`src/rtl/command_accumulator_pkg.sv`:
```
`default_nettype none
// ============================================================================
// Module : command_accumulator_pkg
// Brief  : Shared state encoding, command indices and default widths for the
//          command accumulator.
// Rev    : 1.0  initial release
// ============================================================================
package command_accumulator_pkg;

    typedef enum logic [1:0] {
        IDLE  = 2'd0,
        ACCUM = 2'd1,
        TOTAL = 2'd2,
        ERROR = 2'd3
    } state_t;

    // Bit positions of each strobe in the packed command vector
    localparam int c_CMD_ENTER  = 0;
    localparam int c_CMD_NUMBER = 1;
    localparam int c_CMD_TOTAL  = 2;
    localparam int c_CMD_CLEAR  = 3;
    localparam int c_NUM_CMDS   = 4;

    localparam int c_DEFAULT_DATA_W    = 8;
    localparam int c_DEFAULT_ACC_W     = 16;
    localparam int c_DEFAULT_MAX_ITEMS = 15;

endpackage
`default_nettype wire

```
`src/rtl/command_accumulator_cmd_edge_detect.sv`:
```
`default_nettype none
// ============================================================================
// Module : cmd_edge_detect
// Brief  : Rising-edge detector for the four command strobes, with a flag
//          for more than one edge in the same cycle.
// Rev    : 1.0  initial release
// ============================================================================
module cmd_edge_detect
    import command_accumulator_pkg::*;
(
    input  logic                  clk,
    input  logic                  rst,
    input  logic [c_NUM_CMDS-1:0] i_cmdLevel,
    output logic [c_NUM_CMDS-1:0] o_cmdEdge,
    output logic                  o_multiEdge
);

    logic [c_NUM_CMDS-1:0] r_prev;
    logic                  r_armed;

    // The first clock after reset only captures the levels, so a strobe held
    // through reset must drop and rise again before it acts.
    always_ff @(posedge clk or posedge rst) begin
        if (rst) begin
            r_prev  <= '0;
            r_armed <= 1'b0;
        end else begin
            r_prev  <= i_cmdLevel;
            r_armed <= 1'b1;
        end
    end

    assign o_cmdEdge   = r_armed ? (i_cmdLevel & ~r_prev) : '0;
    assign o_multiEdge = ($countones(o_cmdEdge) > 1);

endmodule
`default_nettype wire

```
`src/rtl/command_accumulator.sv`:
```
`default_nettype none
// ============================================================================
// Module : command_accumulator
// Brief  : Turns decoded front-panel command strobes into a saturating
//          running sum with item count, total mode and sticky flags.
// Rev    : 1.0  initial release
// ============================================================================
module command_accumulator
    import command_accumulator_pkg::*;
#(
    parameter int DATA_W    = c_DEFAULT_DATA_W,
    parameter int ACC_W     = c_DEFAULT_ACC_W,
    parameter int MAX_ITEMS = c_DEFAULT_MAX_ITEMS
) (
    input  logic              clk,
    input  logic              rst,
    input  logic              enter_cmd,
    input  logic              number_cmd,
    input  logic              total_cmd,
    input  logic              clear_cmd,
    input  logic              cmd_err,
    input  logic [DATA_W-1:0] number_in,
    output logic [ACC_W-1:0]  acc_out,
    output logic [3:0]        item_count,
    output logic              pending_valid,
    output logic              total_valid,
    output logic              overflow,
    output logic              err_flag,
    output logic [1:0]        state_out
);

    logic [c_NUM_CMDS-1:0] w_cmdLevel;
    logic [c_NUM_CMDS-1:0] w_edge;
    logic                  w_multiEdge;
    logic [ACC_W:0]        w_sum;

    state_t                r_state;
    logic [ACC_W-1:0]      r_acc;
    logic [3:0]            r_itemCount;
    logic [DATA_W-1:0]     r_pending;
    logic                  r_pendingValid;
    logic                  r_totalValid;
    logic                  r_overflow;
    logic                  r_errFlag;

    always_comb begin
        w_cmdLevel               = '0;
        w_cmdLevel[c_CMD_ENTER]  = enter_cmd;
        w_cmdLevel[c_CMD_NUMBER] = number_cmd;
        w_cmdLevel[c_CMD_TOTAL]  = total_cmd;
        w_cmdLevel[c_CMD_CLEAR]  = clear_cmd;
    end

    cmd_edge_detect u_edgeDetect (
        .clk         (clk),
        .rst         (rst),
        .i_cmdLevel  (w_cmdLevel),
        .o_cmdEdge   (w_edge),
        .o_multiEdge (w_multiEdge)
    );

    // One extra bit catches the carry used for saturation
    assign w_sum = (ACC_W+1)'(r_acc) + (ACC_W+1)'(r_pending);

    always_ff @(posedge clk or posedge rst) begin
        if (rst) begin
            r_state        <= IDLE;
            r_acc          <= '0;
            r_itemCount    <= '0;
            r_pending      <= '0;
            r_pendingValid <= 1'b0;
            r_totalValid   <= 1'b0;
            r_overflow     <= 1'b0;
            r_errFlag      <= 1'b0;
        end else if (cmd_err || w_multiEdge) begin
            r_state      <= ERROR;
            r_errFlag    <= 1'b1;
            r_totalValid <= 1'b0;
        end else if (w_edge[c_CMD_CLEAR]) begin
            r_state        <= IDLE;
            r_acc          <= '0;
            r_itemCount    <= '0;
            r_pendingValid <= 1'b0;
            r_totalValid   <= 1'b0;
            r_overflow     <= 1'b0;
            r_errFlag      <= 1'b0;
        end else begin
            case (r_state)
                IDLE, ACCUM: begin
                    if (w_edge[c_CMD_NUMBER]) begin
                        r_pending      <= number_in;
                        r_pendingValid <= 1'b1;
                    end else if (w_edge[c_CMD_ENTER] && r_pendingValid) begin
                        if (r_itemCount == 4'(MAX_ITEMS)) begin
                            r_state   <= ERROR;
                            r_errFlag <= 1'b1;
                        end else begin
                            r_itemCount    <= r_itemCount + 4'd1;
                            r_pendingValid <= 1'b0;
                            if (w_sum[ACC_W]) begin
                                r_acc      <= '1;
                                r_overflow <= 1'b1;
                                r_errFlag  <= 1'b1;
                                r_state    <= ERROR;
                            end else begin
                                r_acc   <= w_sum[ACC_W-1:0];
                                r_state <= ACCUM;
                            end
                        end
                    end else if (w_edge[c_CMD_TOTAL]) begin
                        r_totalValid   <= 1'b1;
                        r_pendingValid <= 1'b0;
                        r_state        <= TOTAL;
                    end
                end
                TOTAL: begin
                    if (w_edge[c_CMD_NUMBER] || w_edge[c_CMD_ENTER]) begin
                        r_errFlag    <= 1'b1;
                        r_totalValid <= 1'b0;
                        r_state      <= ERROR;
                    end
                end
                default: ;
            endcase
        end
    end

    assign acc_out       = r_acc;
    assign item_count    = r_itemCount;
    assign pending_valid = r_pendingValid;
    assign total_valid   = r_totalValid;
    assign overflow      = r_overflow;
    assign err_flag      = r_errFlag;
    assign state_out     = r_state;

endmodule
`default_nettype wire
```
`config.mk`:
```
export PLATFORM = asap7
export DESIGN_NAME = command_accumulator
export DESIGN_NICKNAME = d
export VERILOG_FILES = /design/src/rtl/command_accumulator_pkg.sv /design/src/rtl/command_accumulator_cmd_edge_detect.sv /design/src/rtl/command_accumulator.sv
export SDC_FILE = /design/constraint.sdc
export NUM_CORES = 1
export LEC_CHECK = 0
export ABC_AREA = 1
export BUFFER_PORTS_ARGS = -buffer_cell BUFx3_ASAP7_75t_R
export CORE_MARGIN = 2
export CORE_UTILIZATION = 41
export CORNER = WC
export CTS_BUF_LIST = BUFx8_ASAP7_75t_R
export DETAILED_ROUTE_END_ITERATION = 6
export GPL_TIMING_DRIVEN = 0
export PLACE_DENSITY_LB_ADDON = 0.3
export SLEW_MARGIN = 20
export SYNTH_ARGS = -nofsm -noshare
export SYNTH_HDL_FRONTEND = slang
export SYNTH_SLANG_ARGS = --single-unit
```
`constraint.sdc`:
```
# times in ps, capacitances in fF
create_clock -name clk -period 770 [get_ports clk]
set_input_delay 154 -clock clk [delete_from_list [all_inputs] [get_ports clk]]
set_output_delay 154 -clock clk [all_outputs]
set_load 2 [all_outputs]
```
# Word level (Yosys, flattened, before mapping)
# Index checks and enable logic that the tools add are counted.
# word_totals
ff_bits	39
input_bits	15
out_inout_bits	26
wordCells	97
# op_classes
n_addsub	5
order_cmp	1
n_eq_ne	13
n_mux	47
bitwise	4
reduce_logical	17
# ops
op	n
2-to-1 mux 16 bit	6
adder 32 bit	1
greater-than comparator 32 x 2 -> 1 bit (second input constant)	1
2-to-1 mux 1 bit	24
2-to-1 mux 4 bit	6
adder 16 x 8 -> 17 bit	1
2-to-1 mux 2 bit	8
!= test 4 x 3 -> 1 bit (second input constant)	4
AND reduction 5 bit	3
AND reduction 4 bit	3
!= test 4 x 2 -> 1 bit (second input constant)	2
nonzero test 4 bit	2
AND reduction 6 bit	1
nonzero test 2 bit	3
!= test 5 x 3 -> 1 bit (second input constant)	1
!= test 5 x 4 -> 1 bit (second input constant)	1
adder 1 x 1 -> 2 bit	2
adder 4 x 1 -> 4 bit (second input constant)	1
AND 4 bit	1
equality test 4 bit (second input constant)	1
!= test 2 x 1 -> 1 bit (second input constant)	2
inverter 4 bit	1
case mux 1 bit (2 select lines)	2
case mux 2 bit (2 select lines)	1
7 further kinds	9

# Logic depth before layout (Yosys ltp)
# Gate-level depths: netlist of the first run.
# logic_depth
depth_word	9
mapped_depth	11
mapped_depth_nobuf	11

# Modules after synthesis
# From an unflattened synthesis of the first run, not the netlist that was laid out.
# hier_totals
cells_unflattened	350
hier_area_um2	44.396
# by_module_without_submodules
mod	instances	cells_each	area_each_um2	seq_area_each_um2
command_accumulator	1	328	40.430	12.889
cmd_edge_detect	1	22	3.966	1.895

# Least setup slack after synthesis of the first run
# No wires, ideal clock.
# synth_path
path_type	input to register
start	input port clear_cmd
end	register r_acc[8], in the netlist acc_out[8]
setup_time_ps	35.1
arrival_time_ps	491.7
t_required_ps	734.9
setup_slack_ps	243.2
path_stages	10
path_buffers	1
cell_sequence	NAND2x2 NOR2x2 NAND2x1 NAND2x1 AOI21x1 NAND2x2 NAND2x2 BUFx6f AO21x1 AND3x2
# synth_via
elab_chain_len	8
word_cells_on_any_way	13
classes_between	add/sub (2); order compare (1); eq/ne (2); mux (2); bitwise (2); reduce/logical (4)
# synth_rtl
item	line	rtl
start, declared	command_accumulator.sv:20	input logic clear_cmd,
AND 4 bit *	command_accumulator_cmd_edge_detect.sv:33	assign o_cmdEdge = r_armed ? (i_cmdLevel & ~r_prev) : '0;
2-to-1 mux 4 bit *	command_accumulator_cmd_edge_detect.sv:33	
adder 1 x 1 -> 2 bit (implied by the code)	command_accumulator_cmd_edge_detect.sv:34	assign o_multiEdge = ($countones(o_cmdEdge) > 1);
adder 32 bit (implied by the code)	command_accumulator_cmd_edge_detect.sv:34	
greater-than comparator 32 x 2 -> 1 bit	command_accumulator_cmd_edge_detect.sv:34	
logical OR 1 bit	command_accumulator.sv:75	end else if (cmd_err || w_multiEdge) begin
inverter 1 bit (no line)	--	
AND reduction 5 bit (no line)	--	
end signal, assigned	command_accumulator.sv:106	r_acc <= w_sum[ACC_W-1:0];
end, declared	command_accumulator.sv:38	logic [ACC_W-1:0] r_acc;
# Every way passes the cells marked *; elsewhere a longest branch is shown, timed or not.
# A chain may end at the register's enable or synchronous reset.

# Final worst setup path of the first run
# layout_path
start	register r_acc[0], in the netlist acc_out[0]
end	register r_overflow, in the netlist overflow
# layout_via
elab_chain_len	3
# layout_rtl
item	line	rtl
adder 16 x 8 -> 17 bit	command_accumulator.sv:63	assign w_sum = (ACC_W+1)'(r_acc) + (ACC_W+1)'(r_pending);
nonzero test 2 bit (no line)	--	
AND reduction 6 bit (no line)	--	
end signal, assigned	command_accumulator.sv:73	r_overflow <= 1'b0;
end signal, assigned	command_accumulator.sv:85	r_overflow <= 1'b0;
end signal, assigned	command_accumulator.sv:102	r_overflow <= 1'b1;
end, declared	command_accumulator.sv:43	logic r_overflow;
# Every way passes these cells.

==> flow_results.xml, run 1 <==
<?xml version="1.0" encoding="UTF-8"?>
<metrics>
  <group name="grt">
    <metric name="grt_util_all_layers" unit="">0.0515</metric>
    <metric name="gr-total-overflow" unit="">0</metric>
    <metric name="number_of_global_route_vias_before_repair" unit="">2779</metric>
    <metric name="global_route_wire_length_before_repair" unit="um">1340</metric>
    <metric name="grt_max_degree" unit="">16</metric>
  </group>
  <group name="route">
    <metric name="wl_per_cell" unit="um">1.67</metric>
    <metric name="drtAntennaViolNets" unit="">0</metric>
    <metric name="drt_first_pass_iters" unit="">4</metric>
    <metric name="wirelength" unit="um">805</metric>
    <metric name="routed_via_density" unit="">5.96</metric>
    <metric name="route.detailed.drc" unit="">0</metric>
    <metric name="detailroute.via_count" unit="">2872</metric>
    <metric name="first_iteration_detailed_routing_drc_count" unit="">78</metric>
  </group>
  <group name="yosys">
    <metric name="synth_seq_cells" unit="">39</metric>
    <metric name="syn_avg_cell_area" unit="sq um">0.131</metric>
    <metric name="synthDominantAreaCellType" unit="">DFFASRHQNx1_ASAP7_75t_R</metric>
    <metric name="synthCells" unit="">321</metric>
    <metric name="synth_top_area_frac" unit="">0.352</metric>
    <metric name="synth_cell_type_count" unit="">31</metric>
    <metric name="yosys.area_share.adder" unit="">0.00799</metric>
    <metric name="synth_xor_area_frac" unit="">0.0382</metric>
    <metric name="ys_warn_count" unit="">1</metric>
    <metric name="synth-simple-area-share" unit="">0.319</metric>
    <metric name="synth-compound-area-share" unit="">0.213</metric>
    <metric name="synth_top_cells_by_area" unit="">DFFASRHQNx1_ASAP7_75t_R (35%), OAI21x1_ASAP7_75t_R (7.8%), NAND2x1_ASAP7_75t_R (7.5%)</metric>
    <metric name="netlist_area" unit="sq um">41.9</metric>
    <metric name="seq_area_frac_synth" unit="">0.352</metric>
    <metric name="largest_family_of_logic_cells_by_synthesized_area" unit="">simple AND/OR/NAND/NOR gates</metric>
  </group>
  <group name="timing">
    <metric name="clock_skew" unit="ps">3.76</metric>
    <metric name="worst_slack" unit="ps">188</metric>
    <metric name="timing.setup.tns" unit="ps">0</metric>
    <metric name="final.period_utilization" unit="">0.756</metric>
    <metric name="slew_worst_pin" unit="ps">133</metric>
    <metric name="unrepaired_setup_endpoints_after_global_routing" unit="">no</metric>
    <metric name="timing.final.hold_violations" unit="">0</metric>
    <metric name="maxClockFrequency" unit="GHz">1.72</metric>
    <metric name="finalMaxSlewViolations" unit="">0</metric>
    <metric name="timing.slew.headroom" unit="">0.584</metric>
    <metric name="finalSetupViolations" unit="">0</metric>
    <metric name="period_minus_slack" unit="ps">582</metric>
  </group>
  <group name="min_path">
    <metric name="hold_path.class" unit="">register to register</metric>
  </group>
  <group name="clock_tree">
    <metric name="cts_setup_buffers" unit="">0</metric>
    <metric name="insertion_delay" unit="ps">68</metric>
    <metric name="cts_buffer_depth" unit="">2</metric>
    <metric name="cts_buffers" unit="">5</metric>
    <metric name="tritoncts" unit="">done</metric>
    <metric name="cts_hold_buffers" unit="">0</metric>
    <metric name="clock_tree.root_cell" unit="">BUFx8_ASAP7_75t_R</metric>
    <metric name="total_number_of_h_tree_levels" unit="">2</metric>
    <metric name="clkSlewWorstSetupHoldPaths" unit="ps">24</metric>
    <metric name="cts-resized-gates" unit="">0</metric>
    <metric name="clock-sinks" unit="">39</metric>
  </group>
  <group name="placement">
    <metric name="dpl.hpwl" unit="um">658</metric>
    <metric name="gp_congestion" unit="">0.530</metric>
    <metric name="dp_slack" unit="ps">177</metric>
    <metric name="post-place-cells" unit="">474</metric>
    <metric name="port-buffer-count" unit="">40</metric>
  </group>
  <group name="floorplanning">
    <metric name="design.core.area" unit="sq um">97.6</metric>
    <metric name="fp-row-count" unit="">36</metric>
    <metric name="die-height" unit="um">14.1</metric>
    <metric name="floorplan.initialDensity" unit="">0.430</metric>
    <metric name="ioPinCount" unit="">41</metric>
    <metric name="die_width" unit="um">14.1</metric>
    <metric name="die_ar" unit="sq um">199</metric>
  </group>
  <group name="run_status">
    <metric name="run_status" unit="">finished, final reports clean</metric>
  </group>
  <group name="run">
    <metric name="max-cap-violations" unit="">0</metric>
  </group>
  <group name="worst_setup_path">
    <metric name="required" unit="ps">808</metric>
    <metric name="worstSetupStartpointType" unit="">register</metric>
    <metric name="worstPathMaxFanout" unit="">10</metric>
    <metric name="worstSetupPathType" unit="">register to register</metric>
    <metric name="crit_path_end_kind" unit="">register</metric>
    <metric name="timing.critical_path.arrival" unit="ps">620</metric>
  </group>
  <group name="final_layout">
    <metric name="areaGrowthSynthToFinish" unit="%">20.7</metric>
    <metric name="layout_commonest_cell" unit="">INVx1_ASAP7_75t_R</metric>
    <metric name="post_layout_nonfiller_instances" unit="">482</metric>
    <metric name="layout.filler_cells" unit="">548</metric>
    <metric name="post_route_cells_drive_above_1_share" unit="">0.261</metric>
    <metric name="highest_count_cells_in_the_layout_ignoring_fill_and_taps" unit="">INVx1_ASAP7_75t_R (46), TIEHIx1_ASAP7_75t_R (40), BUFx3_ASAP7_75t_R (40)</metric>
    <metric name="final_net_count" unit="">425</metric>
    <metric name="layout.core_utilization" unit="">0.519</metric>
    <metric name="n_antenna_cell" unit="">0</metric>
  </group>
  <group name="pwr">
    <metric name="powerDensity" unit="nW/um^2">4250</metric>
    <metric name="fin_total_pwr" unit="W">0.000215</metric>
    <metric name="vdd_ir_drop_max" unit="uV">1700</metric>
    <metric name="p_leak" unit="nW">557</metric>
  </group>
</metrics>
==> per-layer routing <==
layer / vias up / part of all wire / global-route usage / wire length [um]
M7: - / 0 / 0 / 0
M4: 31 / 0.077 / 0.0168 / 62
M6: 0 / 0 / 0 / 0
M1: 1158 / - / - / -
M5: 0 / 0.039 / 0.0156 / 31
M3: 131 / 0.49 / 0.104 / 397
M2: 1552 / 0.39 / 0.114 / 314
==> critical path, cell delays in order, from the launching register on <==
cell	delay, ps
DFFASRHQNx1_ASAP7_75t_R	112
NOR2x1_ASAP7_75t_R	36
INVx1_ASAP7_75t_R	25
FAx1_ASAP7_75t_R	33
INVx1_ASAP7_75t_R	40
NOR3x1_ASAP7_75t_R	32
OAI21x1_ASAP7_75t_R	25
OAI21x1_ASAP7_75t_R	71
NAND2x2_ASAP7_75t_R	62
INVx2_ASAP7_75t_R	50
AO21x1_ASAP7_75t_R	36
AND2x2_ASAP7_75t_R	30
==> cell families after synthesis <==
family	after synthesis
and+or+nand+nor	132
AOI/OAI and AO/OA	82
buffers and inverters	55
DFF	39
xor gates and xnor gates	10
adders and majority gates	2
other	1
==> cell type report <==
class / instances / area, sq um / area share
well taps: 72 / 2.10 / 0.0415
clock inverters: 3 / 0.146 / 0.00288
multi-input cells: 226 / 24.2 / 0.479
clock buffers: 5 / 0.875 / 0.0173
tie cells: 40 / 1.75 / 0.0346
plain buffers: 5 / 0.627 / 0.0124
flip-flops and latches: 39 / 14.8 / 0.292
repair buffers: 42 / 3.85 / 0.0760
inverters: 50 / 2.27 / 0.0449
==> cells in the mapped netlist <==
| cell type | n |
|---|---|
| XNOR2x2_ASAP7_75t_R | 8 |
| AO21x1_ASAP7_75t_R | 24 |
| NAND2x1_ASAP7_75t_R | 36 |
| BUFx2_ASAP7_75t_R | 1 |
| NAND3x2_ASAP7_75t_R | 1 |
| OR3x1_ASAP7_75t_R | 6 |
| NOR2x1_ASAP7_75t_R | 36 |
| TIEHIx1_ASAP7_75t_R | 1 |
| AND3x1_ASAP7_75t_R | 8 |
| BUFx6f_ASAP7_75t_R | 3 |
| NAND2x2_ASAP7_75t_R | 7 |
| FAx1_ASAP7_75t_R | 1 |
| AND2x2_ASAP7_75t_R | 16 |
| AND4x1_ASAP7_75t_R | 1 |
| NAND3x1_ASAP7_75t_R | 6 |
| XOR2x2_ASAP7_75t_R | 2 |
| OA21x2_ASAP7_75t_R | 5 |
| AOI22x1_ASAP7_75t_R | 1 |
| MAJx2_ASAP7_75t_R | 1 |
| BUFx4f_ASAP7_75t_R | 1 |
| INVx2_ASAP7_75t_R | 5 |
| OR2x2_ASAP7_75t_R | 3 |
| NOR3x1_ASAP7_75t_R | 7 |
| AO22x1_ASAP7_75t_R | 1 |
| INVx1_ASAP7_75t_R | 45 |
| AND3x2_ASAP7_75t_R | 1 |
| DFFASRHQNx1_ASAP7_75t_R | 39 |
| NOR2x2_ASAP7_75t_R | 4 |
| OAI21x1_ASAP7_75t_R | 28 |
| OAI22x1_ASAP7_75t_R | 3 |
| AOI21x1_ASAP7_75t_R | 20 |
==> sequential cells by signal, indices dropped and copies added (netlist names) <==
name and flops:
state_out 2, r_pending 8, overflow 1, acc_out 16, total_valid 1, u_edgeDetect.r_prev 4
item_count 4, pending_valid 1, err_flag 1, u_edgeDetect.r_armed 1
==> report_power, final <==
group          switching, W  leakage [nW]  internal (W)   total, W
Clock             0.0000156          17.9     0.0000179  0.0000335
Combinational     0.0000602           453     0.0000539   0.000115
Sequential        0.0000139          85.6     0.0000534  0.0000673
==> worst paths after layout <==
check / start / end / slack [ps] / cells after the start
max in group asynchronous: rst / acc_out[14] / 543 / 4
min reg2reg: acc_out[10] / acc_out[10] / 84 / 1
min in group asynchronous: rst / u_edgeDetect.r_armed / 100 / 2
max reg2reg: acc_out[0] / overflow / 188 / 11
min: acc_out[10] / acc_out[10] / 84 / 1
max: acc_out[0] / overflow / 188 / 11
==> through the flow <==
stage	instance area [sq um]	hold slack, ps
2_1_floorplan	43.7	79.0
3_3_place_gp	49.3	82.3
3_5_place_dp	49.6	82.6
4_1_cts	50.6	83.1
5_1_grt	50.6	82.9
6_report	50.6	83.6
Note: power is estimated with default switching activity, not from simulation.
==> run 2: changes to the inputs <==
Clock period 770 ps to 595 ps, I/O delays scaled along.
==> run 2 against run 1 <==
Via count increased by 1.0%. Clock power is 30% higher. Core utilization increased by 0.15 points. Critical endpoint unchanged. Largest cell class unchanged.
==> flow_results.xml, run 2 (same netlist as run 1, synthesis figures left out) <==
<?xml version="1.0" encoding="UTF-8"?>
<metrics>
  <group name="grt">
    <metric name="grt_util_all_layers" unit="">0.0515</metric>
    <metric name="gr-total-overflow" unit="">0</metric>
    <metric name="grt_max_degree" unit="">16</metric>
    <metric name="global_route_wire_length_before_repair" unit="um">1340</metric>
    <metric name="number_of_global_route_vias_before_repair" unit="">2779</metric>
  </group>
  <group name="timing">
    <metric name="clock_skew" unit="ps">3.75</metric>
    <metric name="hold_slack" unit="ps">51.8</metric>
    <metric name="finalSetupViolations" unit="">0</metric>
    <metric name="final.period_utilization" unit="">0.906</metric>
    <metric name="maxClockFrequency" unit="GHz">1.86</metric>
    <metric name="timing.final.hold_violations" unit="">0</metric>
    <metric name="finalMaxSlewViolations" unit="">0</metric>
    <metric name="slew_worst_pin" unit="ps">122</metric>
    <metric name="timing.slew.headroom" unit="">0.619</metric>
    <metric name="period_minus_slack" unit="ps">539</metric>
    <metric name="timing.setup.tns" unit="ps">0</metric>
    <metric name="unrepaired_setup_endpoints_after_global_routing" unit="">no</metric>
  </group>
  <group name="pwr">
    <metric name="p_leak" unit="nW">561</metric>
    <metric name="powerDensity" unit="nW/um^2">5520</metric>
    <metric name="fin_total_pwr" unit="W">0.000280</metric>
    <metric name="vdd_ir_drop_max" unit="uV">2200</metric>
  </group>
  <group name="final_layout">
    <metric name="post_route_cells_drive_above_1_share" unit="">0.265</metric>
    <metric name="areaGrowthSynthToFinish" unit="%">21.1</metric>
    <metric name="flip_flop_count_of_the_largest_register_after_layout" unit="">16</metric>
    <metric name="layout_commonest_cell" unit="">INVx1_ASAP7_75t_R</metric>
    <metric name="highest_count_cells_in_the_layout_ignoring_fill_and_taps" unit="">INVx1_ASAP7_75t_R (46), TIEHIx1_ASAP7_75t_R (40), BUFx3_ASAP7_75t_R (40)</metric>
    <metric name="post_layout_nonfiller_instances" unit="">484</metric>
    <metric name="finalInstanceArea" unit="sq um">50.8</metric>
    <metric name="n_antenna_cell" unit="">0</metric>
    <metric name="final_net_count" unit="">427</metric>
  </group>
  <group name="run_status">
    <metric name="run_status" unit="">finished, final reports clean</metric>
  </group>
  <group name="clock_tree">
    <metric name="insertion_delay" unit="ps">68</metric>
    <metric name="cts_buffers" unit="">5</metric>
    <metric name="cts_buffer_depth" unit="">2</metric>
    <metric name="clock_tree.root_cell" unit="">BUFx8_ASAP7_75t_R</metric>
    <metric name="clock-sinks" unit="">39</metric>
    <metric name="total_number_of_h_tree_levels" unit="">2</metric>
    <metric name="tritoncts" unit="">done</metric>
    <metric name="clkSlewWorstSetupHoldPaths" unit="ps">22</metric>
  </group>
  <group name="placement">
    <metric name="dpl.hpwl" unit="um">658</metric>
    <metric name="post-place-cells" unit="">474</metric>
    <metric name="instance_area_at_placement" unit="sq um">49.6</metric>
    <metric name="port-buffer-count" unit="">40</metric>
    <metric name="gp_congestion" unit="">0.530</metric>
  </group>
  <group name="route">
    <metric name="routed_via_density" unit="">5.99</metric>
    <metric name="wirelength" unit="um">809</metric>
    <metric name="wl_per_cell" unit="um">1.67</metric>
    <metric name="drtAntennaViolNets" unit="">0</metric>
    <metric name="drt_first_pass_iters" unit="">4</metric>
    <metric name="detailroute.via_count" unit="">2901</metric>
    <metric name="first_iteration_detailed_routing_drc_count" unit="">77</metric>
    <metric name="route.detailed.drc" unit="">0</metric>
  </group>
  <group name="floorplanning">
    <metric name="floorplan.initialDensity" unit="">0.430</metric>
    <metric name="die_width" unit="um">14.1</metric>
    <metric name="fp-row-count" unit="">36</metric>
    <metric name="die-height" unit="um">14.1</metric>
    <metric name="ioPinCount" unit="">41</metric>
    <metric name="die_ar" unit="sq um">199</metric>
    <metric name="design.core.area" unit="sq um">97.6</metric>
  </group>
  <group name="worst_setup_path">
    <metric name="worstSetupStartpointType" unit="">register</metric>
    <metric name="crit_path_start" unit="">acc_out[0]</metric>
    <metric name="worstPathMaxFanout" unit="">10</metric>
    <metric name="critPathCapture" unit="">overflow</metric>
    <metric name="worstRegToRegCells" unit="">11</metric>
    <metric name="crit_path_end_kind" unit="">register</metric>
    <metric name="required" unit="ps">633</metric>
    <metric name="worstSetupPathType" unit="">register to register</metric>
    <metric name="critical_path.reg2reg.startpoint" unit="">acc_out[0]</metric>
    <metric name="reg2reg_setup_slack" unit="ps">56</metric>
    <metric name="timing.critical_path.arrival" unit="ps">577</metric>
    <metric name="end_of_the_worst_register_to_register_path" unit="">overflow</metric>
  </group>
  <group name="min_path">
    <metric name="hold_path.class" unit="">primary input to register</metric>
  </group>
  <group name="run">
    <metric name="max-cap-violations" unit="">0</metric>
  </group>
</metrics>
-- run 2: cell types whose count changed in the layout (fill, tap and decap cells not counted), sizes merged --
cell and change:
BUF +2
-- run 2: what timing repair did --
| item | 4_1_cts | 5_1_grt |
|---|---|---|
| setup buffers | 0 | 2 |
| hold endpoints to repair | 0 | 0 |
| setup endpoints to repair | 0 | 2 |
| hold buffers | 0 | 0 |
| resized for setup | 0 | 0 |
-- run 2: power by group --
group / switching, W / total (W) / internal, W / leakage [nW]
sequential: 0.0000179 / 0.0000871 / 0.0000691 / 85.6
combinational: 0.0000782 / 0.000150 / 0.0000709 / 457
clock: 0.0000203 / 0.0000435 / 0.0000232 / 17.9
-- run 2: final cells by class --
| cell class | count | area (sq um) |
|---|---|---|
| Inverter | 50 | 2.27 |
| Sequential cell | 39 | 14.8 |
| Clock inverter | 3 | 0.146 |
| Buffer | 5 | 0.627 |
| Timing Repair Buffer | 44 | 3.99 |
| Multi-Input combinational cell | 226 | 24.2 |
| Tap cell | 72 | 2.10 |
| Tie cell | 40 | 1.75 |
| Fill cell | 548 | 46.8 |
| Clock buffer | 5 | 0.875 |
-- run 2: stage by stage --
stage                     setup slack [ps]  utilization
after floorplan                       75.8            -
after CTS                             12.5        0.519
after global routing                  31.8        0.520
after detailed placement              16.9        0.508
after global placement                14.2        0.504
final                                 56.1        0.520
-- run 2: worst min path at each step --
| stage | startpoint | end | slack [ps] | depth (start not counted) |
|---|---|---|---|---|
| 3_3_place_gp | acc_out[10] | acc_out[10] | 82 | 1 |
| 5_1_grt | enter_cmd | u_edgeDetect.r_prev[0] | 48 | 1 |
| 6_report | enter_cmd | u_edgeDetect.r_prev[0] | 52 | 1 |
| 4_1_cts | enter_cmd | u_edgeDetect.r_prev[0] | 50 | 1 |
| 2_1_floorplan | acc_out[10] | acc_out[10] | 79 | 1 |
| 3_5_place_dp | acc_out[10] | acc_out[10] | 83 | 1 |
-- run 2: per-layer routing --
metal / global-route usage / wire length, um / vias up
M5: 0.0156 / 31 / 0
M1: - / - / 1162
M6: 0 / 0 / 0
M7: 0 / 0 / -
M2: 0.114 / 316 / 1581
M4: 0.0168 / 60 / 32
M3: 0.104 / 400 / 126
-- run 2: critical path, cell delays in order, from the launching register on --
cell	delay, ps
DFFASRHQNx1_ASAP7_75t_R	112
NOR2x1_ASAP7_75t_R	36
INVx1_ASAP7_75t_R	25
FAx1_ASAP7_75t_R	33
INVx1_ASAP7_75t_R	40
NOR3x1_ASAP7_75t_R	32
OAI21x1_ASAP7_75t_R	25
OAI21x1_ASAP7_75t_R	47
NAND2x2_ASAP7_75t_R	48
INVx2_ASAP7_75t_R	45
AO21x1_ASAP7_75t_R	36
AND2x2_ASAP7_75t_R	30
==> run 3: changes to the inputs <==
Settings changed: SYNTH_HIERARCHICAL set to 1, SYNTH_MINIMUM_KEEP_SIZE set to 0.
==> run 3 against run 2 <==
Sequential power rose by 9.3%. Setup slack lost 28 ps. Wire length rose by 5.8%. Power grew 33%. Clock skew rose by 0.37 ps. Die area increased by 4.2%. Non-clock buffer count up 1. Fmax fell by 4.9%. Synthesized area up 5.8%. Sequential share of layout area decreased by 1.5 points. Register-to-register slack worse by 28 ps. Final area is 5.3% higher. Highest routed layer unchanged.
==> flow_results.xml, run 3 <==
<?xml version="1.0" encoding="UTF-8"?>
<metrics>
  <group name="run_status">
    <metric name="run_status" unit="">finished, final reports clean</metric>
  </group>
  <group name="timing">
    <metric name="finalSetupViolations" unit="">0</metric>
    <metric name="maxClockFrequency" unit="GHz">1.77</metric>
    <metric name="timing.slew.headroom" unit="">0.420</metric>
    <metric name="period_minus_slack" unit="ps">567</metric>
    <metric name="final.period_utilization" unit="">0.952</metric>
    <metric name="timing.final.hold_violations" unit="">0</metric>
    <metric name="clock_skew" unit="ps">4.12</metric>
    <metric name="slew_worst_pin" unit="ps">186</metric>
    <metric name="finalMaxSlewViolations" unit="">0</metric>
    <metric name="unrepaired_setup_endpoints_after_global_routing" unit="">no</metric>
  </group>
  <group name="final_layout">
    <metric name="seqCellArea" unit="sq um">14.8</metric>
    <metric name="flip_flop_count_of_the_largest_register_after_layout" unit="">16</metric>
    <metric name="final_net_count" unit="">455</metric>
    <metric name="post_route_cells_drive_above_1_share" unit="">0.264</metric>
    <metric name="finalInstanceArea" unit="sq um">53.5</metric>
    <metric name="multi_input_area" unit="sq um">25.9</metric>
    <metric name="n_antenna_cell" unit="">0</metric>
    <metric name="areaGrowthSynthToFinish" unit="%">20.4</metric>
    <metric name="highest_count_cells_in_the_layout_ignoring_fill_and_taps" unit="">INVx1_ASAP7_75t_R (56), NAND2x1_ASAP7_75t_R (42), BUFx3_ASAP7_75t_R (41)</metric>
    <metric name="layout.core_utilization" unit="">0.519</metric>
    <metric name="layout_commonest_cell" unit="">INVx1_ASAP7_75t_R</metric>
    <metric name="layout.filler_cells" unit="">591</metric>
  </group>
  <group name="floorplanning">
    <metric name="design.core.area" unit="sq um">103</metric>
    <metric name="die_ar" unit="sq um">208</metric>
    <metric name="ioPinCount" unit="">41</metric>
    <metric name="die_width" unit="um">14.4</metric>
    <metric name="floorplan.initialDensity" unit="">0.431</metric>
    <metric name="fp-row-count" unit="">37</metric>
    <metric name="die-height" unit="um">14.4</metric>
  </group>
  <group name="yosys">
    <metric name="seq_area_frac_synth" unit="">0.333</metric>
    <metric name="synth_top_cells_by_area" unit="">DFFASRHQNx1_ASAP7_75t_R (33%), OAI21x1_ASAP7_75t_R (9.2%), NAND2x1_ASAP7_75t_R (8.3%)</metric>
    <metric name="synthCells" unit="">350</metric>
    <metric name="synth_async_sr_flop_share" unit="">1.00</metric>
    <metric name="ys_warn_count" unit="">33</metric>
    <metric name="ys_top_cells_by_count" unit="">INVx1_ASAP7_75t_R (57), NAND2x1_ASAP7_75t_R (42), DFFASRHQNx1_ASAP7_75t_R (39)</metric>
    <metric name="synth_seq_cells" unit="">39</metric>
    <metric name="synth_top_area_frac" unit="">0.333</metric>
    <metric name="synthDominantAreaCellType" unit="">DFFASRHQNx1_ASAP7_75t_R</metric>
    <metric name="synth_most_common_cell" unit="">INVx1_ASAP7_75t_R</metric>
    <metric name="netlist_area" unit="sq um">44.4</metric>
    <metric name="synth_cell_type_count" unit="">34</metric>
    <metric name="syn_avg_cell_area" unit="sq um">0.127</metric>
    <metric name="primary_flip_flop_cell_chosen_by_synthesis_mapping" unit="">DFFASRHQNx1_ASAP7_75t_R</metric>
  </group>
  <group name="worst_setup_path">
    <metric name="end_of_the_worst_register_to_register_path" unit="">total_valid</metric>
    <metric name="timing.critical_path.cells" unit="">BUFx12f &gt; NOR2x2 &gt; OAI21x1 &gt; NAND2x2 &gt; NOR2x2 &gt; NAND2x1 &gt; NOR2x2 &gt; AND2x2 &gt; BUFx2 &gt; OR3x1 &gt; NAND2x1 &gt; OA21x2</metric>
    <metric name="critical_path.top_delay_family" unit="">simple AND/OR/NAND/NOR gates</metric>
    <metric name="worstRegToRegCells" unit="">12</metric>
    <metric name="critical_path_buf_inv_count" unit="">2</metric>
    <metric name="worstSetupPathDepth" unit="">12</metric>
    <metric name="worstSetupStartpointType" unit="">register</metric>
    <metric name="worstPathMaxFanout" unit="">10</metric>
    <metric name="worstSetupPathType" unit="">register to register</metric>
    <metric name="critical_path.reg2reg.startpoint" unit="">u_edgeDetect/r_armed</metric>
    <metric name="critical_path.most_common_cell" unit="">NOR2x2_ASAP7_75t_R</metric>
    <metric name="crit_path_end_kind" unit="">register</metric>
    <metric name="required" unit="ps">635</metric>
    <metric name="reg2reg_setup_slack" unit="ps">28</metric>
    <metric name="timing.critical_path.arrival" unit="ps">607</metric>
    <metric name="slowest_cp_cell" unit="">DFFASRHQNx1_ASAP7_75t_R</metric>
    <metric name="critical-path-max-stage-delay" unit="ps">105</metric>
  </group>
  <group name="clock_tree">
    <metric name="clkSlewWorstSetupHoldPaths" unit="ps">24</metric>
    <metric name="tritoncts" unit="">done</metric>
    <metric name="insertion_delay" unit="ps">68</metric>
    <metric name="cts_buffer_depth" unit="">2</metric>
    <metric name="cts_buffers" unit="">5</metric>
    <metric name="clock-sinks" unit="">39</metric>
    <metric name="total_number_of_h_tree_levels" unit="">2</metric>
    <metric name="clock_tree.root_cell" unit="">BUFx8_ASAP7_75t_R</metric>
    <metric name="cts_hold_buffers" unit="">0</metric>
  </group>
  <group name="grt">
    <metric name="grt_util_all_layers" unit="">0.0515</metric>
    <metric name="grt_use_m4" unit="">0.0197</metric>
    <metric name="gr-total-overflow" unit="">0</metric>
    <metric name="grt.m2_usage" unit="">0.112</metric>
    <metric name="number_of_global_route_vias_before_repair" unit="">2960</metric>
    <metric name="global_route_wire_length_before_repair" unit="um">1430</metric>
    <metric name="grt-busiest-layer" unit="">M2</metric>
    <metric name="use_m3" unit="">0.107</metric>
    <metric name="grt_max_degree" unit="">15</metric>
  </group>
  <group name="placement">
    <metric name="gp_congestion" unit="">0.572</metric>
    <metric name="port-buffer-count" unit="">40</metric>
    <metric name="dpl.hpwl" unit="um">726</metric>
    <metric name="instance_area_at_placement" unit="sq um">52.1</metric>
  </group>
  <group name="pwr">
    <metric name="power.switching" unit="W">0.000168</metric>
    <metric name="clock_power_share" unit="">0.133</metric>
    <metric name="power.combinational.fraction" unit="">0.611</metric>
    <metric name="vdd_ir_drop_max" unit="uV">3410</metric>
    <metric name="p_sw_frac" unit="">0.451</metric>
    <metric name="power.internal" unit="W">0.000204</metric>
    <metric name="seq_power_share" unit="">0.256</metric>
    <metric name="p_leak" unit="nW">582</metric>
    <metric name="powerDensity" unit="nW/um^2">6960</metric>
  </group>
  <group name="min_path">
    <metric name="number_of_instances_on_the_worst_hold_path" unit="">1</metric>
    <metric name="hold_path.class" unit="">primary input to register</metric>
    <metric name="holdPathEnd" unit="">u_edgeDetect/r_prev[3]</metric>
    <metric name="holdCritStartpoint" unit="">clear_cmd</metric>
  </group>
  <group name="route">
    <metric name="routed-wl-m3" unit="um">432</metric>
    <metric name="wl_per_cell" unit="um">1.67</metric>
    <metric name="wirelength" unit="um">856</metric>
    <metric name="route.detailed.drc" unit="">0</metric>
    <metric name="detailroute.via_count" unit="">3042</metric>
    <metric name="drt_first_pass_iters" unit="">2</metric>
    <metric name="drtAntennaViolNets" unit="">0</metric>
    <metric name="routed_via_density" unit="">5.92</metric>
    <metric name="routedLengthm2" unit="um">340</metric>
    <metric name="first_iteration_detailed_routing_drc_count" unit="">42</metric>
    <metric name="wl_m4" unit="um">63</metric>
  </group>
  <group name="run">
    <metric name="max-cap-violations" unit="">0</metric>
  </group>
</metrics>
run 3: changes by cell type after synthesis, sizes merged, moves of 3 or more:
cell and change:
XNOR2 -4, NAND2 +6, NOR3 -3, OR3 -4
AND2 -3, AND3 +5, NAND3 -4, INV +14
OAI21 +7, XOR2 +11, AO22 +3
run 3: how the worst max path moves through the flow:
stage / startpoint / end / slack (ps)
finish: u_edgeDetect/r_armed / total_valid / 28
global route: u_edgeDetect/r_armed / total_valid / 1
CTS: u_edgeDetect/r_armed / acc_out[2] / 3
detailed placement: total_cmd / acc_out[2] / -55
global placement: total_cmd / acc_out[2] / -53
floorplan: total_cmd / acc_out[3] / 23
run 3: final cells by class:
type                            instances  area share
Buffer                                  6      0.0142
Tie cell                               40      0.0327
Inverter                               64      0.0559
Clock inverter                          2     0.00245
Clock buffer                            6      0.0196
Sequential cell                        39       0.277
Tap cell                               74      0.0404
Timing Repair Buffer                   44      0.0747
Multi-Input combinational cell        239       0.484
run 3: stage by stage:
step | total power, W | hold slack (ps) | setup WS [ps] | cells | TNS [ps]
floorplan | 0.000288 | 80.9 | 22.8 | 388 | 0
global placement | 0.000323 | 84.9 | -52.8 | 502 | -348
detailed placement | 0.000324 | 85.4 | -54.8 | 504 | -385
CTS | 0.000375 | 49.9 | 2.95 | 512 | 0
global route | 0.000389 | 47.6 | 1.23 | 514 | 0
finish | 0.000372 | 50.3 | 28.5 | 514 | 0
run 3: metal layers:
layer	up-vias	share of wire
M7	-	0
M6	0	0
M5	0	0.023
M4	25	0.074
M3	106	0.50
M2	1665	0.40
M1	1246	-
run 3: cells by family (layout without fill, tap and decap cells):
logic type               after synthesis  count (layout)  share of synthesized area
other                                  2              40                    0.00197
flip-flops                            39              39                      0.333
XOR/XNOR                              17              17                     0.0614
adder cells (fa/ha/maj)                1               1                    0.00460
AND/OR/NAND/NOR                      127             127                      0.280
AO/OA/AOI/OAI                         94              94                      0.235
buffers and inverters                 70             122                     0.0841
run 3: repair_timing:
item                       in CTS  in global routing
setup endpoints to repair       4                  5
resized for setup               1                  0
setup buffers                   0                  2
run 3: power by group through the flow:
stage	Combinational, W	Clock, W	Sequential (W)
CTS	0.000229	0.0000499	0.0000954
global route	0.000240	0.0000521	0.0000972
global placement	0.000227	0	0.0000960
finish	0.000228	0.0000495	0.0000952
floorplan	0.000194	0	0.0000940
detailed placement	0.000228	0	0.0000963
run 3: worst reg2reg max path: cells and delay by family (launching register included):
family	cells	stage delay, ps
AO/OA/AOI/OAI	2	60
buffers and inverters	2	92
flip-flops	1	105
AND/OR/NAND/NOR	8	282
